--- src/rtl/mem_arb_pkg.sv ---
// Shared types and constants for the IFU/LSU memory port arbiter.
package mem_arb_pkg;

    typedef enum logic [1:0] {
        IDLE  = 2'd0,
        ISSUE = 2'd1,
        WAIT  = 2'd2
    } arb_state_e;

    typedef enum logic {
        GNT_IFU = 1'b0,
        GNT_LSU = 1'b1
    } grant_e;

    // Instruction fetches always go out as 32-bit word reads.
    localparam logic [1:0]  SIZE_W           = 2'b10;
    localparam logic [31:0] ERR_DATA_DEFAULT = 32'hdeadbeef;

    // Timeout counter width; a disabled timeout (0) still gets a 1-bit counter.
    function automatic int cnt_width(input int timeout);
        return (timeout > 0) ? $clog2(timeout + 1) : 1;
    endfunction

endpackage

--- src/rtl/mem_port_arbiter_if.sv ---
// Bundles the IFU, LSU and memory-side handshakes of the shared memory port.
// The arbiter uses the slave view; the surrounding system drives the master view.
interface mem_port_arbiter_if #(
    parameter int ADDR_W = 32,
    parameter int DATA_W = 32
);
    // Fetch requester
    logic              io_ifu_reqValid;
    logic [ADDR_W-1:0] io_ifu_addr;
    logic              io_ifu_respValid;
    logic [DATA_W-1:0] io_ifu_rdata;

    // Load/store requester
    logic              io_lsu_reqValid;
    logic [ADDR_W-1:0] io_lsu_addr;
    logic              io_lsu_wen;
    logic [DATA_W-1:0] io_lsu_wdata;
    logic [3:0]        io_lsu_wmask;
    logic [1:0]        io_lsu_size;
    logic              io_lsu_respValid;
    logic [DATA_W-1:0] io_lsu_rdata;

    // Single memory/MMIO responder
    logic              io_mem_reqValid;
    logic [ADDR_W-1:0] io_mem_addr;
    logic              io_mem_wen;
    logic [DATA_W-1:0] io_mem_wdata;
    logic [3:0]        io_mem_wmask;
    logic [1:0]        io_mem_size;
    logic              io_mem_respValid;
    logic [DATA_W-1:0] io_mem_rdata;

    // Status
    logic              io_busy;
    logic              io_timeout;

    modport slave (
        input  io_ifu_reqValid, io_ifu_addr,
        output io_ifu_respValid, io_ifu_rdata,
        input  io_lsu_reqValid, io_lsu_addr, io_lsu_wen, io_lsu_wdata, io_lsu_wmask, io_lsu_size,
        output io_lsu_respValid, io_lsu_rdata,
        output io_mem_reqValid, io_mem_addr, io_mem_wen, io_mem_wdata, io_mem_wmask, io_mem_size,
        input  io_mem_respValid, io_mem_rdata,
        output io_busy, io_timeout
    );

    modport master (
        output io_ifu_reqValid, io_ifu_addr,
        input  io_ifu_respValid, io_ifu_rdata,
        output io_lsu_reqValid, io_lsu_addr, io_lsu_wen, io_lsu_wdata, io_lsu_wmask, io_lsu_size,
        input  io_lsu_respValid, io_lsu_rdata,
        input  io_mem_reqValid, io_mem_addr, io_mem_wen, io_mem_wdata, io_mem_wmask, io_mem_size,
        output io_mem_respValid, io_mem_rdata,
        input  io_busy, io_timeout
    );

endinterface

--- src/rtl/mem_port_arbiter_rr_arb2.sv ---
// Combinational two-way round-robin picker. Bit 0 is the IFU, bit 1 the LSU.
// With both requesting, the one that was not granted last wins.
module rr_arb2
    import mem_arb_pkg::*;
(
    input  logic [1:0] req_i,
    input  grant_e     last_i,
    output logic [1:0] gnt_onehot_o,
    output grant_e     gnt_idx_o
);

    // Pick the winner and encode it both as an index and as a one-hot vector.
    always_comb begin
        gnt_onehot_o = 2'b00;
        gnt_idx_o    = GNT_IFU;
        if (req_i == 2'b11) begin
            if (last_i == GNT_IFU) begin
                gnt_idx_o = GNT_LSU;
            end else begin
                gnt_idx_o = GNT_IFU;
            end
        end else if (req_i[1]) begin
            gnt_idx_o = GNT_LSU;
        end
        if (req_i != 2'b00) begin
            if (gnt_idx_o == GNT_LSU) begin
                gnt_onehot_o = 2'b10;
            end else begin
                gnt_onehot_o = 2'b01;
            end
        end
    end

endmodule

--- src/rtl/mem_port_arbiter.sv ---
// Shares one memory port between the fetch (IFU) and load/store (LSU) requesters.
// One transaction is in flight at a time: IDLE picks a winner and latches its fields,
// ISSUE pulses the memory request, WAIT forwards the response or times out.
module mem_port_arbiter
    import mem_arb_pkg::*;
#(
    parameter int                ADDR_W   = 32,
    parameter int                DATA_W   = 32,
    parameter int                TIMEOUT  = 255,
    parameter logic [DATA_W-1:0] ERR_DATA = DATA_W'(ERR_DATA_DEFAULT)
) (
    input  logic               clock,
    input  logic               reset,
    mem_port_arbiter_if.slave  bus
);

    localparam int              CNT_W    = cnt_width(TIMEOUT);
    localparam logic [CNT_W-1:0] CNT_MAX  = {CNT_W{1'b1}};
    localparam logic [CNT_W-1:0] CNT_LAST = CNT_W'(TIMEOUT - 1);

    arb_state_e        state_q, state_d;
    grant_e            grant_q, grant_d;
    grant_e            last_q, last_d;
    logic [CNT_W-1:0]  cnt_q, cnt_d;

    logic [ADDR_W-1:0] mem_addr_q, mem_addr_d;
    logic              mem_wen_q, mem_wen_d;
    logic [DATA_W-1:0] mem_wdata_q, mem_wdata_d;
    logic [3:0]        mem_wmask_q, mem_wmask_d;
    logic [1:0]        mem_size_q, mem_size_d;

    logic [1:0]        req_vec;
    logic [1:0]        gnt_onehot;
    grant_e            gnt_idx;
    logic              resp_fire;
    logic              timeout_fire;
    logic [DATA_W-1:0] resp_data;

    assign req_vec = {bus.io_lsu_reqValid, bus.io_ifu_reqValid};

    rr_arb2 u_rr_arb2 (
        .req_i        (req_vec),
        .last_i       (last_q),
        .gnt_onehot_o (gnt_onehot),
        .gnt_idx_o    (gnt_idx)
    );

    // Next-state logic: arbitration, field capture, response/timeout handling.
    always_comb begin
        state_d      = state_q;
        grant_d      = grant_q;
        last_d       = last_q;
        cnt_d        = cnt_q;
        mem_addr_d   = mem_addr_q;
        mem_wen_d    = mem_wen_q;
        mem_wdata_d  = mem_wdata_q;
        mem_wmask_d  = mem_wmask_q;
        mem_size_d   = mem_size_q;
        resp_fire    = 1'b0;
        timeout_fire = 1'b0;
        resp_data    = '0;

        case (state_q)
            IDLE: begin
                if (|gnt_onehot) begin
                    state_d = ISSUE;
                    grant_d = gnt_idx;
                    last_d  = gnt_idx;
                    if (gnt_onehot[1]) begin
                        mem_addr_d  = bus.io_lsu_addr;
                        mem_wen_d   = bus.io_lsu_wen;
                        mem_wdata_d = bus.io_lsu_wdata;
                        mem_wmask_d = bus.io_lsu_wmask;
                        mem_size_d  = bus.io_lsu_size;
                    end else begin
                        // Fetches are plain word reads with no write payload.
                        mem_addr_d  = bus.io_ifu_addr;
                        mem_wen_d   = 1'b0;
                        mem_wdata_d = '0;
                        mem_wmask_d = 4'h0;
                        mem_size_d  = SIZE_W;
                    end
                end
            end
            ISSUE: begin
                cnt_d   = '0;
                state_d = WAIT;
            end
            WAIT: begin
                if (bus.io_mem_respValid) begin
                    resp_fire = 1'b1;
                    resp_data = bus.io_mem_rdata;
                    state_d   = IDLE;
                end else if ((TIMEOUT != 0) && (cnt_q == CNT_LAST)) begin
                    // Responder gave up on: answer the requester so it never hangs.
                    resp_fire    = 1'b1;
                    timeout_fire = 1'b1;
                    resp_data    = ERR_DATA;
                    state_d      = IDLE;
                end else if (cnt_q != CNT_MAX) begin
                    cnt_d = cnt_q + CNT_W'(1);
                end
            end
            default: begin
                state_d = IDLE;
            end
        endcase
    end

    // State and field registers with synchronous reset to an all-quiet port.
    always_ff @(posedge clock) begin
        if (reset) begin
            state_q     <= IDLE;
            grant_q     <= GNT_IFU;
            last_q      <= GNT_IFU;
            cnt_q       <= '0;
            mem_addr_q  <= '0;
            mem_wen_q   <= 1'b0;
            mem_wdata_q <= '0;
            mem_wmask_q <= 4'h0;
            mem_size_q  <= 2'b00;
        end else begin
            state_q     <= state_d;
            grant_q     <= grant_d;
            last_q      <= last_d;
            cnt_q       <= cnt_d;
            mem_addr_q  <= mem_addr_d;
            mem_wen_q   <= mem_wen_d;
            mem_wdata_q <= mem_wdata_d;
            mem_wmask_q <= mem_wmask_d;
            mem_size_q  <= mem_size_d;
        end
    end

    // Memory side: request pulse comes straight from the state, fields from registers.
    assign bus.io_mem_reqValid = (state_q == ISSUE);
    assign bus.io_mem_addr     = mem_addr_q;
    assign bus.io_mem_wen      = mem_wen_q;
    assign bus.io_mem_wdata    = mem_wdata_q;
    assign bus.io_mem_wmask    = mem_wmask_q;
    assign bus.io_mem_size     = mem_size_q;

    // Requester side: only the granted requester sees the pulse; the other stays at zero.
    assign bus.io_ifu_respValid = resp_fire && (grant_q == GNT_IFU);
    assign bus.io_ifu_rdata     = bus.io_ifu_respValid ? resp_data : '0;
    assign bus.io_lsu_respValid = resp_fire && (grant_q == GNT_LSU);
    assign bus.io_lsu_rdata     = bus.io_lsu_respValid ? resp_data : '0;

    assign bus.io_busy    = (state_q != IDLE);
    assign bus.io_timeout = timeout_fire;

endmodule

--- src/flat_wrapper.sv ---
// flat-port wrapper written by rule: the top's interface ports become plain ports
module mem_port_arbiter_flat import mem_arb_pkg::*;
#(
    parameter int                ADDR_W   = 32,
    parameter int                DATA_W   = 32,
    parameter int                TIMEOUT  = 255,
    parameter logic [DATA_W-1:0] ERR_DATA = DATA_W'(ERR_DATA_DEFAULT)
)
  (clock, reset, bus_io_ifu_reqValid, bus_io_ifu_addr, bus_io_ifu_respValid, bus_io_ifu_rdata, bus_io_lsu_reqValid, bus_io_lsu_addr, bus_io_lsu_wen, bus_io_lsu_wdata, bus_io_lsu_wmask, bus_io_lsu_size, bus_io_lsu_respValid, bus_io_lsu_rdata, bus_io_mem_reqValid, bus_io_mem_addr, bus_io_mem_wen, bus_io_mem_wdata, bus_io_mem_wmask, bus_io_mem_size, bus_io_mem_respValid, bus_io_mem_rdata, bus_io_busy, bus_io_timeout);
  mem_port_arbiter_if #(.ADDR_W(ADDR_W), .DATA_W(DATA_W)) bus_i ();
  input  logic clock;
  input  logic reset;
  input wire logic [$bits(bus_i.io_ifu_reqValid)-1:0] bus_io_ifu_reqValid;
  input wire logic [$bits(bus_i.io_ifu_addr)-1:0] bus_io_ifu_addr;
  output wire logic [$bits(bus_i.io_ifu_respValid)-1:0] bus_io_ifu_respValid;
  output wire logic [$bits(bus_i.io_ifu_rdata)-1:0] bus_io_ifu_rdata;
  input wire logic [$bits(bus_i.io_lsu_reqValid)-1:0] bus_io_lsu_reqValid;
  input wire logic [$bits(bus_i.io_lsu_addr)-1:0] bus_io_lsu_addr;
  input wire logic [$bits(bus_i.io_lsu_wen)-1:0] bus_io_lsu_wen;
  input wire logic [$bits(bus_i.io_lsu_wdata)-1:0] bus_io_lsu_wdata;
  input wire logic [$bits(bus_i.io_lsu_wmask)-1:0] bus_io_lsu_wmask;
  input wire logic [$bits(bus_i.io_lsu_size)-1:0] bus_io_lsu_size;
  output wire logic [$bits(bus_i.io_lsu_respValid)-1:0] bus_io_lsu_respValid;
  output wire logic [$bits(bus_i.io_lsu_rdata)-1:0] bus_io_lsu_rdata;
  output wire logic [$bits(bus_i.io_mem_reqValid)-1:0] bus_io_mem_reqValid;
  output wire logic [$bits(bus_i.io_mem_addr)-1:0] bus_io_mem_addr;
  output wire logic [$bits(bus_i.io_mem_wen)-1:0] bus_io_mem_wen;
  output wire logic [$bits(bus_i.io_mem_wdata)-1:0] bus_io_mem_wdata;
  output wire logic [$bits(bus_i.io_mem_wmask)-1:0] bus_io_mem_wmask;
  output wire logic [$bits(bus_i.io_mem_size)-1:0] bus_io_mem_size;
  input wire logic [$bits(bus_i.io_mem_respValid)-1:0] bus_io_mem_respValid;
  input wire logic [$bits(bus_i.io_mem_rdata)-1:0] bus_io_mem_rdata;
  output wire logic [$bits(bus_i.io_busy)-1:0] bus_io_busy;
  output wire logic [$bits(bus_i.io_timeout)-1:0] bus_io_timeout;
  assign bus_i.io_ifu_reqValid = bus_io_ifu_reqValid;
  assign bus_i.io_ifu_addr = bus_io_ifu_addr;
  assign bus_io_ifu_respValid = bus_i.io_ifu_respValid;
  assign bus_io_ifu_rdata = bus_i.io_ifu_rdata;
  assign bus_i.io_lsu_reqValid = bus_io_lsu_reqValid;
  assign bus_i.io_lsu_addr = bus_io_lsu_addr;
  assign bus_i.io_lsu_wen = bus_io_lsu_wen;
  assign bus_i.io_lsu_wdata = bus_io_lsu_wdata;
  assign bus_i.io_lsu_wmask = bus_io_lsu_wmask;
  assign bus_i.io_lsu_size = bus_io_lsu_size;
  assign bus_io_lsu_respValid = bus_i.io_lsu_respValid;
  assign bus_io_lsu_rdata = bus_i.io_lsu_rdata;
  assign bus_io_mem_reqValid = bus_i.io_mem_reqValid;
  assign bus_io_mem_addr = bus_i.io_mem_addr;
  assign bus_io_mem_wen = bus_i.io_mem_wen;
  assign bus_io_mem_wdata = bus_i.io_mem_wdata;
  assign bus_io_mem_wmask = bus_i.io_mem_wmask;
  assign bus_io_mem_size = bus_i.io_mem_size;
  assign bus_i.io_mem_respValid = bus_io_mem_respValid;
  assign bus_i.io_mem_rdata = bus_io_mem_rdata;
  assign bus_io_busy = bus_i.io_busy;
  assign bus_io_timeout = bus_i.io_timeout;
  mem_port_arbiter #(.ADDR_W(ADDR_W), .DATA_W(DATA_W), .TIMEOUT(TIMEOUT), .ERR_DATA(ERR_DATA)) u_core (.clock(clock), .reset(reset), .bus(bus_i));
endmodule
--- config.mk ---
export PLATFORM = ihp-sg13g2
export DESIGN_NAME = mem_port_arbiter_flat
export DESIGN_NICKNAME = d
export VERILOG_FILES = /design/src/rtl/mem_arb_pkg.sv /design/src/rtl/mem_port_arbiter_if.sv /design/src/rtl/mem_port_arbiter_rr_arb2.sv /design/src/rtl/mem_port_arbiter.sv /design/src/flat_wrapper.sv
export SDC_FILE = /design/constraint.sdc
export NUM_CORES = 1
export LEC_CHECK = 0
export BUFFER_PORTS_ARGS = -buffer_cell sg13g2_buf_1
export CORE_UTILIZATION = 39
export DETAILED_ROUTE_END_ITERATION = 16
export PLACE_DENSITY = 0.84
export SLEW_MARGIN = 20
export SYNTH_ARGS = -nofsm -noshare
export SYNTH_HDL_FRONTEND = slang
export SYNTH_SLANG_ARGS = --single-unit
--- constraint.sdc ---
create_clock -name clock -period 1 [get_ports clock]
set_input_delay 0.05 -clock clock [delete_from_list [all_inputs] [get_ports clock]]
set_output_delay 0.05 -clock clock [all_outputs]
set_load 0.02 [all_outputs]
==> results of run 1 <==
per-stage QoR:
stage	hold slack (ps)	instances
2_1_floorplan	165	661
3_3_place_gp	236	1000
3_5_place_dp	242	1000
4_1_cts	6.23	1082
5_1_grt	19.8	1107
6_report	23.7	1107
per-layer routing:
layer | vias to the layer above | global-route usage | part of all wire
Metal1 | 2963 | - | -
Metal2 | 2736 | 0.291 | 0.58
Metal3 | 248 | 0.141 | 0.36
Metal4 | 0 | 0.00810 | 0.057
Metal5 | - | 0 | 0
power by group through the flow:
stage	clock network (W)	registers, W	logic (W)
floorplan	0	0.00502	0.000696
global placement	0	0.00489	0.00141
detailed placement	0	0.00489	0.00144
CTS	0.00359	0.00486	0.00174
global route	0.00375	0.00489	0.00237
finish	0.00355	0.00487	0.00222
cell usage after synthesis:
library cell	n	area share
a21o_1	1	0.0015
a21oi_1	37	0.039
a221oi_1	2	0.0034
a22oi_1	38	0.048
and2_1	23	0.024
and3_1	33	0.049
buf_1	21	0.018
buf_16	2	0.011
buf_2	23	0.024
buf_4	5	0.0084
buf_8	6	0.016
dfrbpq_1	82	0.47
inv_1	43	0.027
mux2_1	1	0.0021
nand2_1	4	0.0034
nand2b_1	5	0.0053
nand3_1	4	0.0042
nand3b_1	3	0.0044
nand4_1	1	0.0013
nor2_1	105	0.088
nor2_2	25	0.032
nor2b_1	27	0.028
nor3_1	72	0.076
nor3_2	1	0.0019
nor4_1	2	0.0025
o21ai_1	9	0.0095
or2_2	1	0.0013
or3_1	1	0.0015
or4_1	2	0.0034
tiehi	1	0.00084
worst min-delay path, delay by kind of cell:
| kind | cells | cell delay (ps) |
|---|---|---|
| compound gates | 1 | 30 |
| buf+inv | 2 | 80 |
| simple gates | 2 | 120 |
cell usage in the layout (no fill, tap or decap), drive strengths merged:
cell type / count
and2: 23
nor2b: 27
a21oi: 37
or4: 2
dfrbpq: 82
nand3: 4
o21ai: 9
nor2: 130
or3: 1
or2: 1
nand2b: 5
a21o: 1
a221oi: 2
tiehi: 82
nand3b: 3
dlygate4sd3: 39
and3: 33
buf: 450
nand2: 4
inv: 57
nand4: 1
mux2: 1
a22oi: 38
nor3: 73
nor4: 2
cell type report:
type / count / area share
clock buffers: 17 / 0.0478
clock inverters: 14 / 0.00486
inverters: 43 / 0.0159
multi-input cells: 397 / 0.278
flip-flops and latches: 82 / 0.257
tie cells: 82 / 0.0380
repair buffers: 472 / 0.358
state kept, by name, summed over array words and instances, names as in the netlist:
name	flops
u_core.bus.io_mem_size	2
u_core.state_q	2
u_core.bus.io_mem_addr	32
u_core.cnt_q	8
u_core.bus.io_mem_wmask	4
u_core.grant_q	1
u_core.bus.io_mem_wen	1
u_core.bus.io_mem_wdata	32
worst max path at each step:
stage,startpoint,to,slack (ps),cells past startpoint
CTS,u_core.cnt_q[2],bus_io_lsu_rdata[15],-310,7
global route,u_core.cnt_q[4],bus_io_ifu_rdata[2],-560,7
finish,u_core.cnt_q[4],bus_io_ifu_rdata[2],-460,7
global placement,u_core.cnt_q[5],bus_io_ifu_rdata[7],-20,7
floorplan,u_core.cnt_q[5],bus_io_lsu_rdata[18],20,7
detailed placement,u_core.cnt_q[5],bus_io_lsu_rdata[13],-40,7
logic make-up (layout without fill, tap and decap cells):
logic type,after synthesis,in the layout,synth area share
flip-flops,82,82,0.466
buffers and inverters,100,546,0.104
AO/OA/AOI/OAI,87,87,0.101
AND/OR/NAND/NOR,309,309,0.326
other,1,82,0.000842
multiplexers,1,1,0.00210
what timing repair did:
action                                  in CTS  in global routing
resized for setup                          172                142
endpoints found under the setup margin      86                143
hold buffers                                39                  0
setup buffers                               12                 25
pin swaps                                   40                 91
hold endpoints to repair                    39                  0
gates cloned                                 0                  0
==> impl_results.rst, run 1 <==
.. list-table::
   :header-rows: 1

   * - Metric
     - Value
   * - Post-synthesis instance area
     - 0.00863 mm^2
   * - Crit-path cells
     - nand4_1 > nor3_2 > o21ai_1 > buf_4 > buf_4 > nor2_1 > buf_2
   * - Num ports
     - 280
   * - Critical Path Fanout Max
     - 6
   * - Minimum setup slack after placement
     - -39.7 ps
   * - Worst path buffer plus inverter count
     - 3
   * - Power share of the sequential group
     - 0.458
   * - Kind of cell with the highest combined delay on the critical path
     - simple AND/OR/NAND/NOR gates
   * - Placement Cell Area
     - 0.0119 mm^2
   * - Endpoints failing hold
     - 0
   * - Wire length on Metal3
     - 11.0 mm
   * - Gp weighted congestion
     - just under 0.6
   * - Design Power
     - 0.0106 W
   * - Syn_area_per_cell
     - 14.9 um^2
   * - Fin util
     - 0.735
   * - Die Span X
     - approximately 180 um
   * - Metal4 routed WL
     - roughly 1.7 mm
   * - DIE AREA
     - 0.0338 mm^2
   * - Drt initial violations
     - 502
   * - Quantity of I/O buffers inserted on ports
     - 279
   * - Placement Rows
     - 38
   * - Number of buffers added by the clock tree synthesis step
     - 17
   * - Standard cell core area
     - about 0.021 mm^2
   * - Launch instance of the worst register-to-register path
     - u_core.state_q[1]
   * - Biggest cell delay along the critical path
     - 210 ps
   * - Worst clock skew
     - 5.16 ps
   * - CTS tree
     - built
   * - Switching power
     - 0.00230 W
   * - Remaining max-slew budget at the tightest pin
     - 0.906
   * - Number of levels in the clock H-tree
     - 4
   * - Setup tns final
     - -27,030 ps
   * - Hold depth
     - 5
   * - Worst-case reg-to-reg path depth
     - 9
   * - Total number of tap cells
     - 0
   * - Switching power share of the total
     - 0.216
   * - Wire length of the first global-routing pass
     - 40.2 mm
   * - Cell repeated most along the worst path
     - buf_4
   * - Post-layout instance area
     - around 0.016 mm^2
   * - Type of the worst setup path
     - flop to primary output
   * - Multi-input gate area
     - around 0.0044 mm^2
   * - Routed wirelength normalized by instance count
     - between 20 and 30 um
   * - Detailed placement HPWL
     - 19.9 mm
   * - F_max
     - 685 MHz
   * - Slowest CP cell
     - nand4_1
   * - Pin slew with the least headroom to its limit
     - 236 ps
   * - Combinational cell fraction of total power
     - 0.209
   * - Number of distinct library cell variants in the gate-level netlist after synthesis
     - 30
   * - Crit path setup slack, layout
     - -459 ps
   * - Number of antenna violations at the first check in global routing
     - 0
   * - Worst Setup End Kind
     - primary output
   * - Effective utilization at floorplan
     - 0.405
   * - DR DRC count
     - 0
   * - Power density over the cells
     - 680 mW/mm^2
   * - Syn Inst Count
     - 580
   * - Total via count after detailed routing
     - 5,947
   * - Fill cell total of the finished layout
     - 896
   * - Final setup viols
     - ~150
   * - Overall Global Routing Usage
     - 0.106
   * - Unrepaired setup endpoints after global routing
     - true
   * - Result of the run
     - finished, violations left
   * - Max_cap viols
     - 0
   * - Start point of the worst min-delay path
     - bus_io_ifu_addr[30]
   * - Layout net count
     - approximately 1,200
   * - Clk buf depth
     - 2
   * - Static power due to leakage
     - roughly 520 nW
   * - Final worst path period share
     - 1.46
   * - Worst VDD drop
     - 0.0209 V
   * - Sequential-to-total area share from yosys stat
     - 0.466
   * - Yosys warning count
     - 1
   * - Failing checks
     - fanout limit, setup timing
   * - Number of global-route vias before repair
     - 5,658
   * - Hold WC Path Type
     - input pin to flop
   * - Minimum setup slack among reg-to-reg paths
     - -170 ps
   * - Number of antenna repair diodes
     - 0
   * - Length of routed wiring on Metal2
     - 17.6 mm
   * - Sequential Area
     - 0.00402 mm^2
   * - Clock sink count
     - 82
   * - Pin count of the biggest net entering global routing
     - 17
   * - Worst Setup Start Kind
     - flop
   * - Die outline height
     - 184 um
   * - Final Slew Violations
     - 0
   * - Final period demand of the worst path
     - between 1000 and 1500 ps
   * - DRT antenna net count
     - 0
   * - Internal power of the cells
     - approximately 0.0083 W
   * - Later-pin clock latency in the skew report
     - 290 ps
   * - Arrival time of data at the critical path endpoint
     - 1410 ps
   * - Routed Wire Length
     - 30.3 mm
   * - Synth-to-Final Area Change
     - 81.6%
   * - Fraction of layout cells with a size suffix above 1
     - 0.279
   * - Proportion of power drawn by the clock network
     - 0.334
   * - Clk root buf
     - buf_8
   * - Flip-flop and latch count after synthesis
     - 82
   * - Post-DR vias/cell
     - approximately 5.4
   * - Total congestion overflow after global routing
     - 0
   * - Pre-antenna DRT Iters
     - 5
   * - Hold-critical path endpoint
     - u_core.bus.io_mem_addr[30]
   * - Pins over their fanout limit
     - 1
   * - Clock slew at reported path FFs
     - 30 ps
   * - Reg-to-reg critical path endpoint
     - u_core.bus.io_mem_wdata[27]
   * - Critical Path RT
     - between 900 and 1000 ps
Note: power is estimated with default switching activity, not from simulation.
==> run 2: changes to the inputs <==
--- a/config.mk
+++ b/config.mk
@@ -7,6 +7,7 @@
 export LEC_CHECK = 0
 export BUFFER_PORTS_ARGS = -buffer_cell sg13g2_buf_1
 export CORE_UTILIZATION = 39
+export CTS_BUF_LIST = sg13g2_buf_4 sg13g2_buf_8
 export DETAILED_ROUTE_END_ITERATION = 16
 export PLACE_DENSITY = 0.84
 export SLEW_MARGIN = 20
==> run 2 against run 1 <==
Net effect: the flow still finishes with violations (fanout limit, setup timing); combinational power fell by 5%; non-clock buffer count shrank 45; worst hold slack lost 1.4 ps; global-route usage shrank 0.83 points; clock skew down 1.0 ps; count of clock-buffer cells in the layout is the same; largest cell class unchanged; highest routed layer unchanged.
==> impl_results.rst, run 2 (synthesis gave the netlist of run 1 again) <==
.. list-table::
   :header-rows: 1

   * - Metric
     - Value
   * - Hold depth
     - 3
   * - Pin count of the biggest net entering global routing
     - 17
   * - Clk root buf
     - buf_8
   * - Number of antenna repair diodes
     - 0
   * - Routed wirelength normalized by instance count
     - 25.8 um
   * - Standard cell core area
     - 0.0213 mm^2
   * - Placement Cell Area
     - 0.0119 mm^2
   * - F_max
     - ~750 MHz
   * - Worst-case reg-to-reg path depth
     - 6
   * - Crit path setup slack, layout
     - -335 ps
   * - Launch instance of the worst register-to-register path
     - u_core.state_q[1]
   * - Overall Global Routing Usage
     - 0.0974
   * - Pins over their fanout limit
     - 1
   * - Worst clock skew
     - 4.15 ps
   * - Result of the run
     - finished, violations left
   * - Total number of tap cells
     - 0
   * - Power density over the cells
     - around 630 mW/mm^2
   * - Critical Path Fanout Max
     - 8
   * - Reg-to-reg critical path endpoint
     - u_core.state_q[1]
   * - Post-DR vias/cell
     - ~5.3
   * - Remaining max-slew budget at the tightest pin
     - 0.910
   * - Layout net count
     - 1,190
   * - Worst VDD drop
     - 0.0119 V
   * - Routed Wire Length
     - between 20 and 30 mm
   * - Final Slew Violations
     - 0
   * - Detailed placement HPWL
     - 19.9 mm
   * - Crit-path cells
     - nand4_1 > nor3_2 > o21ai_1 > buf_4 > buf_8 > nor2_1 > buf_2
   * - Worst path buffer plus inverter count
     - 3
   * - Clock slew at reported path FFs
     - ~30 ps
   * - Gp weighted congestion
     - 0.576
   * - Fin util
     - 0.685
   * - Placement Rows
     - 38
   * - Start point of the worst min-delay path
     - bus_io_lsu_wdata[28]
   * - DRT antenna net count
     - 0
   * - Die Span X
     - 184 um
   * - Number of levels in the clock H-tree
     - 4
   * - Post-layout instance area
     - 0.0146 mm^2
   * - Quantity of I/O buffers inserted on ports
     - between 200 and 300
   * - Synth-to-Final Area Change
     - 69.2%
   * - Failing checks
     - fanout limit, setup timing
   * - Most frequent standard cell in the layout excluding fill and tap cells
     - buf_1
   * - Hold-critical path endpoint
     - u_core.bus.io_mem_wdata[28]
   * - Number of global-route vias before repair
     - 5,392
   * - Num ports
     - 280
   * - Commonest non-fill, non-tap cells in the layout
     - buf_1, tiehi, dfrbpq_1, buf_8, nor2_1
   * - Clk buf depth
     - 2
   * - Total via count after detailed routing
     - 5,667
   * - DR DRC count
     - 0
   * - Design Power
     - 0.00917 W
   * - Effective utilization at floorplan
     - 0.405
   * - Slowest CP cell
     - nand4_1
   * - Static power due to leakage
     - 556 nW
   * - Pin slew with the least headroom to its limit
     - 225 ps
   * - Multi-input gate area
     - 0.00432 mm^2
   * - Total congestion overflow after global routing
     - 0
   * - Max_cap viols
     - 0
   * - Drt initial violations
     - 502
   * - Worst Setup End Kind
     - primary output
   * - Later-pin clock latency in the skew report
     - 220 ps
   * - Number of antenna violations at the first check in global routing
     - 0
   * - Instance count on the critical path
     - 7
   * - Fill cell total of the finished layout
     - just under 1,000
   * - Endpoints failing hold
     - 0
   * - Die outline height
     - 184 um
   * - DIE AREA
     - approximately 0.034 mm^2
   * - Pre-antenna DRT Iters
     - 5
   * - Final setup viols
     - about 140
   * - Hold WC Path Type
     - input pin to flop
   * - Unrepaired setup endpoints after global routing
     - true
   * - Worst Setup Start Kind
     - flop
   * - CTS tree
     - built
   * - Final period demand of the worst path
     - ~1300 ps
   * - Number of buffers added by the clock tree synthesis step
     - 17
   * - Clock sink count
     - 82
   * - Fraction of layout cells with a size suffix above 1
     - 0.275
   * - Critical Path RT
     - 950 ps
   * - Type of the worst setup path
     - flop to primary output
   * - Sequential Area
     - 0.00402 mm^2
   * - Minimum setup slack among reg-to-reg paths
     - -130 ps
   * - Biggest cell delay along the critical path
     - 200 ps
   * - Kind of cell with the highest combined delay on the critical path
     - simple AND/OR/NAND/NOR gates
   * - Final worst path period share
     - 1.33
   * - Arrival time of data at the critical path endpoint
     - approximately 1300 ps
   * - Wire length of the first global-routing pass
     - 37.7 mm
-- run 2: worst reg2reg max path: cells and delay by family (launching register included) --
family	cells	stage delay (ps)
and+or+nand+nor	3	380
DFF	1	230
buffers and inverters	2	230
AOI/OAI and AO/OA	1	170
-- run 2: layout make-up --
class / count / share of cell area
Tie cell: 82 / 0.0408
Multi-Input combinational cell: 397 / 0.296
Inverter: 43 / 0.0168
Sequential cell: 82 / 0.275
Timing Repair Buffer: 427 / 0.338
Clock inverter: 14 / 0.00522
Clock buffer: 17 / 0.0275
-- run 2: what timing repair did --
| action | CTS | global route |
|---|---|---|
| hold endpoints to repair | 5 | 0 |
| pin swaps | 53 | 77 |
| gates resized for setup | 171 | 120 |
| setup buffers | 15 | 12 |
| hold buffers | 5 | 0 |
| endpoints found under the setup margin | 86 | 150 |
-- run 2: worst max-delay path by stage --
stage / start / slack, ps / to
floorplan: u_core.cnt_q[5] / 20 / bus_io_lsu_rdata[18]
global placement: u_core.cnt_q[5] / -20 / bus_io_ifu_rdata[7]
detailed placement: u_core.cnt_q[5] / -40 / bus_io_lsu_rdata[13]
CTS: u_core.cnt_q[6] / -250 / bus_io_lsu_rdata[15]
global route: u_core.cnt_q[4] / -460 / bus_io_ifu_rdata[2]
finish: u_core.cnt_q[4] / -330 / bus_io_lsu_rdata[19]
-- run 2: where the power goes --
group | internal [W] | switching [W] | total (W)
combinational | 0.00108 | 0.00104 | 0.00212
sequential | 0.00477 | 0.0000979 | 0.00487
clock | 0.00128 | 0.000905 | 0.00218
-- run 2: per-layer routing --
layer | routed length, um | vias up | GRT usage | part of all wire
Metal4 | 1240 | 0 | 0.00159 | 0.045
Metal5 | 0 | - | 0 | 0
Metal1 | - | 2875 | - | -
Metal2 | 16000 | 2557 | 0.264 | 0.58
Metal3 | 10200 | 235 | 0.138 | 0.37
-- run 2: stage by stage --
step                      std cells  TNS, ps  hold slack [ps]  setup WS (ps)
after floorplan                 661        0              165           21.7
after global placement         1000    -99.3              236          -17.7
after detailed placement       1000     -763              242          -39.7
after CTS                      1051   -14740            0.828           -250
after global routing           1062   -31120             6.88           -462
final                          1062   -19590             22.3           -335
